$ cat config.mk
export PLATFORM = asap7
export DESIGN_NAME = fetch_unit
export DESIGN_NICKNAME = d
export VERILOG_FILES = /design/src/rtl/fetch_unit_pkg.sv /design/src/rtl/fetch_unit_buf.sv /design/src/rtl/fetch_unit.sv
export SDC_FILE = /design/constraint.sdc
export NUM_CORES = 1
export LEC_CHECK = 0
export BUFFER_PORTS_ARGS = -buffer_cell BUFx4_ASAP7_75t_R
export CORE_MARGIN = 1
export CORE_UTILIZATION = 52
export CORNER = TC
export CTS_BUF_LIST = BUFx2_ASAP7_75t_R BUFx4_ASAP7_75t_R BUFx8_ASAP7_75t_R
export DETAILED_ROUTE_END_ITERATION = 12
export GPL_TIMING_DRIVEN = 0
export HOLD_SLACK_MARGIN = 10.0
export PLACE_DENSITY = 0.92
export SLEW_MARGIN = 20
export SYNTH_ARGS = -nofsm -noshare
export SYNTH_HDL_FRONTEND = slang
export SYNTH_SLANG_ARGS = --single-unit
$ cat constraint.sdc
# times in ps, capacitances in fF
create_clock -name clk_i -period 800 [get_ports clk_i]
set_input_delay 160 -clock clk_i [delete_from_list [all_inputs] [get_ports clk_i]]
set_output_delay 160 -clock clk_i [all_outputs]
set_load 1 [all_outputs]
$ cat src/rtl/fetch_unit_pkg.sv
// Shared types and defaults for the instruction fetch unit.
// Optional feature macro: FETCH_ADEL_CHECK_EN (misaligned-fetch trap).
package fetch_unit_pkg;

    typedef logic [31:0] word_t;

    typedef enum logic [1:0] {
        S_REQ  = 2'd0,
        S_WAIT = 2'd1,
        S_HOLD = 2'd2
    } fetch_state_t;

    localparam word_t RESET_PC_DEFAULT = 32'hBFC0_0000;

    // Word-align an address by clearing the byte-offset bits.
    function automatic word_t align_pc(input word_t pc);
        return {pc[31:2], 2'b00};
    endfunction

endpackage

$ cat src/rtl/fetch_unit_buf.sv
// One-entry output register between fetch and decode.
// Holds pc / instr / pc+4 / adel; clear has priority over load.
module fetch_buf
    import fetch_unit_pkg::*;
(
    input  logic        clk_i,
    input  logic        reset_i,
    input  logic        load_i,
    input  logic        clear_i,
    input  logic [31:0] pc_i,
    input  logic [31:0] instr_i,
    input  logic        adel_i,
    output logic        valid_o,
    output logic [31:0] pc_o,
    output logic [31:0] instr_o,
    output logic [31:0] pcplus4_o,
    output logic        adel_o
);

    logic  valid_q;
    logic  adel_q;
    word_t pc_q;
    word_t instr_q;
    word_t pcplus4_q;

    // Capture a new entry, invalidate it, or hold it unchanged.
    always_ff @(posedge clk_i or posedge reset_i) begin
        if (reset_i) begin
            valid_q   <= 1'b0;
            adel_q    <= 1'b0;
            pc_q      <= '0;
            instr_q   <= '0;
            pcplus4_q <= '0;
        end else if (clear_i) begin
            valid_q <= 1'b0;
            adel_q  <= 1'b0;
        end else if (load_i) begin
            valid_q   <= 1'b1;
            adel_q    <= adel_i;
            pc_q      <= pc_i;
            instr_q   <= instr_i;
            pcplus4_q <= pc_i + 32'd4;
        end
    end

    assign valid_o   = valid_q;
    assign adel_o    = adel_q;
    assign pc_o      = pc_q;
    assign instr_o   = instr_q;
    assign pcplus4_o = pcplus4_q;

endmodule

$ cat src/rtl/fetch_unit.sv
// Instruction fetch unit: single-outstanding request to instruction memory,
// redirect handling with response discard, one-entry output register.
// Optional feature macro: FETCH_ADEL_CHECK_EN -- when defined, a misaligned
// pc raises no request and presents an address-error entry instead; when
// undefined, the byte-offset bits are simply cleared on inst_addr_o.
module fetch_unit
    import fetch_unit_pkg::*;
#(
    parameter logic [31:0] RESET_PC = RESET_PC_DEFAULT
) (
    input  logic        clk_i,
    input  logic        reset_i,
    input  logic        stall_i,
    input  logic        redirect_valid_i,
    input  logic [31:0] redirect_pc_i,
    output logic        inst_req_o,
    output logic [31:0] inst_addr_o,
    input  logic        inst_addr_ok_i,
    input  logic        inst_data_ok_i,
    input  logic [31:0] inst_rdata_i,
    output logic        out_valid_o,
    output logic [31:0] out_pc_o,
    output logic [31:0] out_instr_o,
    output logic [31:0] out_pcplus4_o,
    output logic        out_adel_o
);

    fetch_state_t state_q;
    word_t        pc_q;
    word_t        pend_pc_q;
    logic         discard_q;
    logic         pending_q;

    logic  buf_valid;
    logic  buf_adel;
    logic  buf_load;
    logic  buf_clear;
    logic  buf_adel_in;
    word_t buf_instr_in;
    logic  misaligned;
    logic  stall_block;

`ifdef FETCH_ADEL_CHECK_EN
    assign misaligned  = (pc_q[1:0] != 2'b00);
    assign inst_addr_o = pc_q;
`else
    assign misaligned  = 1'b0;
    assign inst_addr_o = align_pc(pc_q);
`endif

    // A new request is held back only while an unconsumed entry sits in the
    // output register under stall; otherwise a second response would have
    // nowhere to land. Once issued, the request stays up until accepted.
    assign stall_block = buf_valid && stall_i;
    assign inst_req_o  = (state_q == S_REQ) && !stall_block && !misaligned;

    // Output-register control: redirect invalidates, a good response or an
    // address-error entry loads, otherwise an unstalled decode consumes it.
    always_comb begin
        buf_load     = 1'b0;
        buf_clear    = 1'b0;
        buf_instr_in = inst_rdata_i;
        buf_adel_in  = 1'b0;
        if (redirect_valid_i) begin
            buf_clear = 1'b1;
        end else begin
            if (state_q == S_WAIT && inst_data_ok_i && !discard_q) begin
                buf_load = 1'b1;
            end
            if (state_q == S_REQ && misaligned && !stall_block) begin
                buf_load     = 1'b1;
                buf_instr_in = '0;
                buf_adel_in  = 1'b1;
            end
            if (!buf_load && !stall_i) begin
                buf_clear = 1'b1;
            end
        end
    end

    // Fetch sequencing: request, wait for data, hold while decode is stalled.
    always_ff @(posedge clk_i or posedge reset_i) begin
        if (reset_i) begin
            state_q   <= S_REQ;
            pc_q      <= RESET_PC;
            pend_pc_q <= '0;
            discard_q <= 1'b0;
            pending_q <= 1'b0;
        end else begin
            case (state_q)
                S_REQ: begin
                    if (inst_req_o) begin
                        // Address must stay put until accepted; remember the
                        // redirect and throw away the old response later.
                        if (redirect_valid_i) begin
                            pending_q <= 1'b1;
                            pend_pc_q <= redirect_pc_i;
                            discard_q <= 1'b1;
                        end
                        if (inst_addr_ok_i) begin
                            state_q <= S_WAIT;
                        end
                    end else if (redirect_valid_i) begin
                        pc_q      <= redirect_pc_i;
                        pending_q <= 1'b0;
                        discard_q <= 1'b0;
                    end else if (misaligned && !stall_block) begin
                        state_q <= S_HOLD;
                    end
                end
                S_WAIT: begin
                    if (inst_data_ok_i) begin
                        if (redirect_valid_i) begin
                            pc_q      <= redirect_pc_i;
                            pending_q <= 1'b0;
                            discard_q <= 1'b0;
                            state_q   <= S_REQ;
                        end else if (discard_q) begin
                            pc_q      <= pending_q ? pend_pc_q : pc_q;
                            pending_q <= 1'b0;
                            discard_q <= 1'b0;
                            state_q   <= S_REQ;
                        end else begin
                            pc_q    <= pc_q + 32'd4;
                            state_q <= stall_i ? S_HOLD : S_REQ;
                        end
                    end else if (redirect_valid_i) begin
                        pending_q <= 1'b1;
                        pend_pc_q <= redirect_pc_i;
                        discard_q <= 1'b1;
                    end
                end
                S_HOLD: begin
                    // An address-error entry parks here until redirected.
                    if (redirect_valid_i) begin
                        pc_q    <= redirect_pc_i;
                        state_q <= S_REQ;
                    end else if (!stall_i && !buf_adel) begin
                        state_q <= S_REQ;
                    end
                end
                default: state_q <= S_REQ;
            endcase
        end
    end

    fetch_buf u_buf (
        .clk_i     (clk_i),
        .reset_i   (reset_i),
        .load_i    (buf_load),
        .clear_i   (buf_clear),
        .pc_i      (pc_q),
        .instr_i   (buf_instr_in),
        .adel_i    (buf_adel_in),
        .valid_o   (buf_valid),
        .pc_o      (out_pc_o),
        .instr_o   (out_instr_o),
        .pcplus4_o (out_pcplus4_o),
        .adel_o    (buf_adel)
    );

    assign out_valid_o = buf_valid;
    assign out_adel_o  = buf_adel;

endmodule

==> results.cfg, run 1 <==
[outcome]
status = complete, no violations

[yosys]
yosysTopAreaCell = DFFASRHQNx1
synth_area_leaders = DFFASRHQNx1, OA21x2, BUFx2
synth_commonest_cells = DFFASRHQNx1, INVx1, BUFx2, OA21x2, NAND2x1
syn_area_per_cell_sq_um = 0.137
yosysUniqueCellTypes = 35
synth_cells = 948
synth_top_area_share_pct = 47.6
yosysSeqAreaShare_pct = 47.6
syn_area_sq_um = 130
synthArstFlopShare_pct = 100
yosys_warnings = 1
synth_most_common_cell = DFFASRHQNx1
ys_seq_elements = 163
synthFlopType = DFFASRHQNx1

[timing]
period_share_pct = 51.8
slew_violations = 0
hold_viol = 0
hold_ws_ps = 57.1
max_slew.worst_pin.slew_ps = 82.5
setup_violations = 0
skew_ps = 6.01
fmax_mhz = 2410
rsz0062_at_grt = no
setup_tns_ps = 0
period_needed_ps = 415
maxSlewHeadroom_pct = 74.2

[cts]
ctsHoldBuffers = 0
htree_levels = 4
cts_buffer_depth = 2
cts_sinks = 163
postCtsSetupBuffers = 0
cts-root-buf = BUFx4
insertion_delay_ps = 82
ctsResizeCount = 0
numCtsBuffers = 17
cts_tree = built
clk_pin_slew_ps = 20

[critical_path]
startpoint = pc_q[23]$_DFFE_PP1P_
setup.worst_path.class = reg -> out
cp-start-kind = register
endpoint = inst_addr_o[23]
cp_max_fo = 6
ff2ff_setup_slack_ps = 430
crit_path_end_kind = output pin
r2r-start = pc_q[3]$_DFFE_PP0P_
reg2reg_depth = 6
timing.rr.end = pc_q[27]$_DFFE_PP1P_
worst_ep_arrival_time_ps = 255
required_ps = 640

[placement]
dp_hpwl_um = 2550
placed_area_sq_um = 162
gp_congestion = 0.595
dp_cells = 1428
port_buffers = 196

[cells_and_area]
area_growth_pct = 28.8
final_layout_size_suffix_gt1_share_pct = 39.7
fin_cells = 1460
fin_area_sq_um = 167
antennaDiodeCount = 0
final_nets = 1401

[routing]
drtAntennaViolNets = 0
post-route-drc-count = 0
num_vias = 10400
drt-initial-drc-count = 333
wl_um = 3350
vias_per_cell = 7.12
drt-wirelength-per-cell_um = 2.29
drt-pass1-iter-count = 4

[pwr]
power_mw = 1.21
p_per_area_nw_per_um2 = 7250
leakage_nw = 122
peakVddDrop_v = 0.00323

[floorplan]
core_area_sq_um = 247
die_h_um = 17.8
num_io_pins = 201
design.die.area_sq_um = 317
start_util_pct = 52.6
die_x_um = 17.8
num_rows = 58

[global_route]
grtUsageTotal_pct = 12.7
grt_max_degree = 45
grt_pass1_vias = 9541
grt_pass1_wl_um = 5110
grt.overflow.total = 0

[flow_run]
max-cap-violations = 0

[min_path]
hp-class = reg -> reg
## cell families (layout without fill, tap and decap cells)
family | after synthesis | in the layout | share of synthesized area, %
AND/OR/NAND/NOR | 230 | 230 | 16.2
flip-flops | 163 | 163 | 47.6
XOR/XNOR | 14 | 14 | 1.73
buffers and inverters | 269 | 501 | 11.8
other | 2 | 166 | 0.0673
AO/OA/AOI/OAI | 270 | 270 | 22.7
## critical path, stage by stage (launching register included)
cell and delay (ps):
DFFASRHQNx1 82, INVx1 40, BUFx2 28, BUFx4 23
## sequential cells by signal, summed over array words and instances, names as in the netlist
register,count
discard_q,1
pending_q,1
u_buf.instr_o,32
u_buf.pcplus4_o,32
pend_pc_q,32
state_q,2
pc_q,32
u_buf.pc_o,30
u_buf.valid_o,1
## per-stage QoR
| step | util [%] | worst slack, ps |
|---|---|---|
| floorplan | - | 6.56 |
| global placement | 65.0 | -172 |
| detailed placement | 65.6 | 356 |
| CTS | 67.8 | 386 |
| global route | 67.8 | 379 |
| finish | 67.8 | 385 |
## cells in the final DEF (no fill, tap or decap), drive strengths merged, types with 3 or more instances in the layout
cell type,n
AO21,71
OAI22,24
OR3,41
OR5,5
OAI21,9
AND3,35
CKINVDC,4
OA211,40
AOI22,7
TIEHI,163
INV,169
NOR3,4
OA21,103
NAND2,79
AOI21,3
DFFASRHQN,163
AND4,7
NOR2,11
BUF,328
OR2,5
TIELO,3
AOI221,4
OR4,16
XNOR2,13
AND2,24
## power by group
part | switching [mW] | internal [mW] | total [mW]
sequential | 0.0596 | 0.378 | 0.437
clock | 0.106 | 0.0828 | 0.189
combinational | 0.250 | 0.336 | 0.586
## layout make-up
type	instances	area (sq um)
inverters	158	6.95
clock buffers	17	2.90
plain buffers	111	8.35
fillers	1165	79.5
clock inverters	15	2.57
tie cells	166	7.26
multi-input cells	514	52.8
well taps	116	3.38
repair buffers	200	21.4
flip-flops and latches	163	61.8
## layer usage
metal	track usage, %	wire length, um	vias to the layer above
M7	0	0	-
M1	-	-	3693
M3	26.6	1710	1016
M6	0	0	0
M2	27.3	1010	5503
M4	4.12	476	176
M5	3.98	155	0
## how the worst min path moves through the flow
stage | slack (ps) | from | cells past startpoint | endpoint
floorplan | 55 | u_buf.pcplus4_o[22]$_DFFE_PP0P_ | 1 | u_buf.pcplus4_o[22]$_DFFE_PP0P_
global placement | 57 | u_buf.pcplus4_o[7]$_DFFE_PP0P_ | 1 | u_buf.pcplus4_o[7]$_DFFE_PP0P_
detailed placement | 57 | u_buf.pcplus4_o[22]$_DFFE_PP0P_ | 1 | u_buf.pcplus4_o[22]$_DFFE_PP0P_
CTS | 57 | u_buf.pcplus4_o[22]$_DFFE_PP0P_ | 1 | u_buf.pcplus4_o[22]$_DFFE_PP0P_
global route | 58 | u_buf.pcplus4_o[7]$_DFFE_PP0P_ | 1 | u_buf.pcplus4_o[7]$_DFFE_PP0P_
finish | 57 | u_buf.pcplus4_o[22]$_DFFE_PP0P_ | 1 | u_buf.pcplus4_o[22]$_DFFE_PP0P_
Power figures use the tool's default switching activity.
==> run 2, diff against run 1 <==
==> constraint.sdc (replaced) <==
# times in ps, capacitances in fF
create_clock -name clk_i -period 340 [get_ports clk_i]
set_input_delay 68 -clock clk_i [delete_from_list [all_inputs] [get_ports clk_i]]
set_output_delay 68 -clock clk_i [all_outputs]
set_load 1 [all_outputs]
==> run 2 against run 1 <==
The run now ends with negative setup slack unresolved. Clock skew rose by 0.19 ps. Count of clock-buffer cells in the layout did not move. Critical path depth rose by 4. Clock power rose by 140%. Final area rose by 2.0%. Sequential share of layout area fell by 0.71 points. Total power rose by 140%. Worst setup slack got worse by 390 ps. Register-to-register slack got worse by 430 ps. Combinational power rose by 150%. Final cell count rose by 2.3%. Critical path type is now reg -> reg. Highest routed layer is now M6.
==> results.cfg, run 2 (synthesis gave the netlist of run 1 again) <==
[outcome]
status = finished, violations left
violations = negative setup slack

[critical_path]
crit_path_end_kind = register
max_stage_delay_ps = 62
ff2ff_setup_slack_ps = -2
r2r-start = pc_q[2]$_DFFE_PP0P_
endpoint = pc_q[12]$_DFFE_PP0P_
setup.worst_path.class = reg -> reg
reg2reg_depth = 7
startpoint = pc_q[2]$_DFFE_PP0P_
required_ps = 401
crit_chain = BUFx6f, OR5x1, OR5x1, BUFx3, OR4x1, OA211x2, OAI22x1
crit_top_cell = OR5x1
cp_max_fo = 7
critPathSlowestCell = DFFASRHQNx1
timing.rr.end = pc_q[12]$_DFFE_PP0P_
worst_ep_arrival_time_ps = 403
cp-start-kind = register

[cells_and_area]
area_growth_pct = 31.4
layout_commonest_cell = BUFx4
fill_cells = 1136
fin_cells = 1493
antennaDiodeCount = 0
layout_common_cells = BUFx4, DFFASRHQNx1, TIEHIx1
final_nets = 1434
final_layout_size_suffix_gt1_share_pct = 41.4

[floorplan]
die_h_um = 17.8
num_io_pins = 201
num_rows = 58
design.die.area_sq_um = 317
die_x_um = 17.8
start_util_pct = 52.6
core_area_sq_um = 247

[placement]
dp_hpwl_um = 2510
port_buffers = 196
gp_congestion = 0.593
dp_cells = 1426
place_ws_ps = -22.2

[global_route]
grtUsagem4_pct = 4.14
grt_max_degree = 61
grt_pass1_vias = 9469
grtUsageTotal_pct = 12.5
grt_pass1_wl_um = 5080
top_usage_layer = M2
grt.overflow.total = 0
grtUsagem3_pct = 25.8
gr-usage-m2_pct = 27.6

[timing]
slew_violations = 0
rsz0062_at_grt = yes
max_slew.worst_pin.slew_ps = 129
maxSlewHeadroom_pct = 59.8
hold_ws_ps = 14.4
timing.final.ws_setup_ps = -1.85
skew_ps = 6.19
setup_violations = 2
hold_viol = 0
period_share_pct = 101
period_needed_ps = 342
fmax_mhz = 2930

[cts]
cts-root-buf = BUFx4
insertion_delay_ps = 83
cts_sinks = 163
clk_pin_slew_ps = 22
htree_levels = 4
cts_tree = built
cts_buffer_depth = 2
numCtsBuffers = 17

[flow_run]
max-cap-violations = 0

[pwr]
combPwrFrac_pct = 49.7
leakage_nw = 125
power_frac_seq_pct = 34.9
p_per_area_nw_per_um2 = 17000
peakVddDrop_v = 0.00732
clkPwrFrac_pct = 15.4
p_int_mw = 1.90
switching_power_mw = 0.993
switching_share_pct = 34.3

[routing]
drtAntennaViolNets = 0
num_vias = 10600
vias_per_cell = 7.13
wl_um = 3360
drt-pass1-iter-count = 4
drt-wirelength-per-cell_um = 2.25
drt-initial-drc-count = 290
post-route-drc-count = 0

[min_path]
hp-class = in -> reg
==> run 2: final cells by class <==
type / count / area, sq um / area share [%]
clock buffers: 17 / 2.90 / 1.70
well taps: 116 / 3.38 / 1.98
multi-input cells: 514 / 52.9 / 31.0
inverters: 158 / 7.00 / 4.10
flip-flops and latches: 163 / 61.8 / 36.2
tie cells: 166 / 7.26 / 4.25
repair buffers: 233 / 23.7 / 13.9
plain buffers: 111 / 8.69 / 5.09
clock inverters: 15 / 3.12 / 1.83
==> run 2: what timing repair did <==
action,CTS,global route
pin swaps,2,6
resized for setup,7,16
hold endpoints to repair,6,17
setup buffers,9,8
setup endpoints to repair,37,72
hold buffers,1,17
==> run 2: worst min path at each step <==
stage	start	end	slack, ps	cells after the start
after floorplan	u_buf.pcplus4_o[22]$_DFFE_PP0P_	u_buf.pcplus4_o[22]$_DFFE_PP0P_	55	1
after global placement	u_buf.pcplus4_o[7]$_DFFE_PP0P_	u_buf.pcplus4_o[7]$_DFFE_PP0P_	57	1
after detailed placement	u_buf.pc_o[25]$_DFFE_PP0P_	u_buf.pc_o[25]$_DFFE_PP0P_	57	1
after CTS	inst_rdata_i[3]	u_buf.instr_o[3]$_DFFE_PP0P_	12	2
after global routing	inst_rdata_i[30]	u_buf.instr_o[30]$_DFFE_PP0P_	10	2
final	redirect_pc_i[29]	pend_pc_q[29]$_DFFE_PP0P_	14	2
==> run 2: critical path, delay by kind of cell, from the launching register on <==
kind,cells,cell delay (ps)
AOI/OAI and AO/OA,2,50
DFF,1,62
and+or+nand+nor,3,155
buffers and inverters,2,51
==> run 2: through the flow <==
stage	util (%)	power [mW]	setup TNS, ps	cell area, sq um
floorplan	-	1.88	0	137
CTS	68.2	2.87	0	168
global route	69.1	2.98	-6.59	171
finish	69.1	2.90	-2.23	171
global placement	65.0	2.39	-476	160
detailed placement	65.4	2.41	-284	161
==> run 2: routing by layer <==
metal,wire length (um),share of wire (%)
M2,996,30
M3,1690,50
M4,520,15
M5,149,4.4
M6,1,0.030
M7,0,0
==> run 2: power by group through the flow <==
stage                     clock [mW]  sequential (mW)  combinational, mW
after floorplan                    0             1.02              0.864
after global placement             0             1.04               1.35
after CTS                      0.446             1.01               1.42
final                          0.447             1.01               1.44
after global routing           0.465             1.02               1.49
after detailed placement           0             1.04               1.37
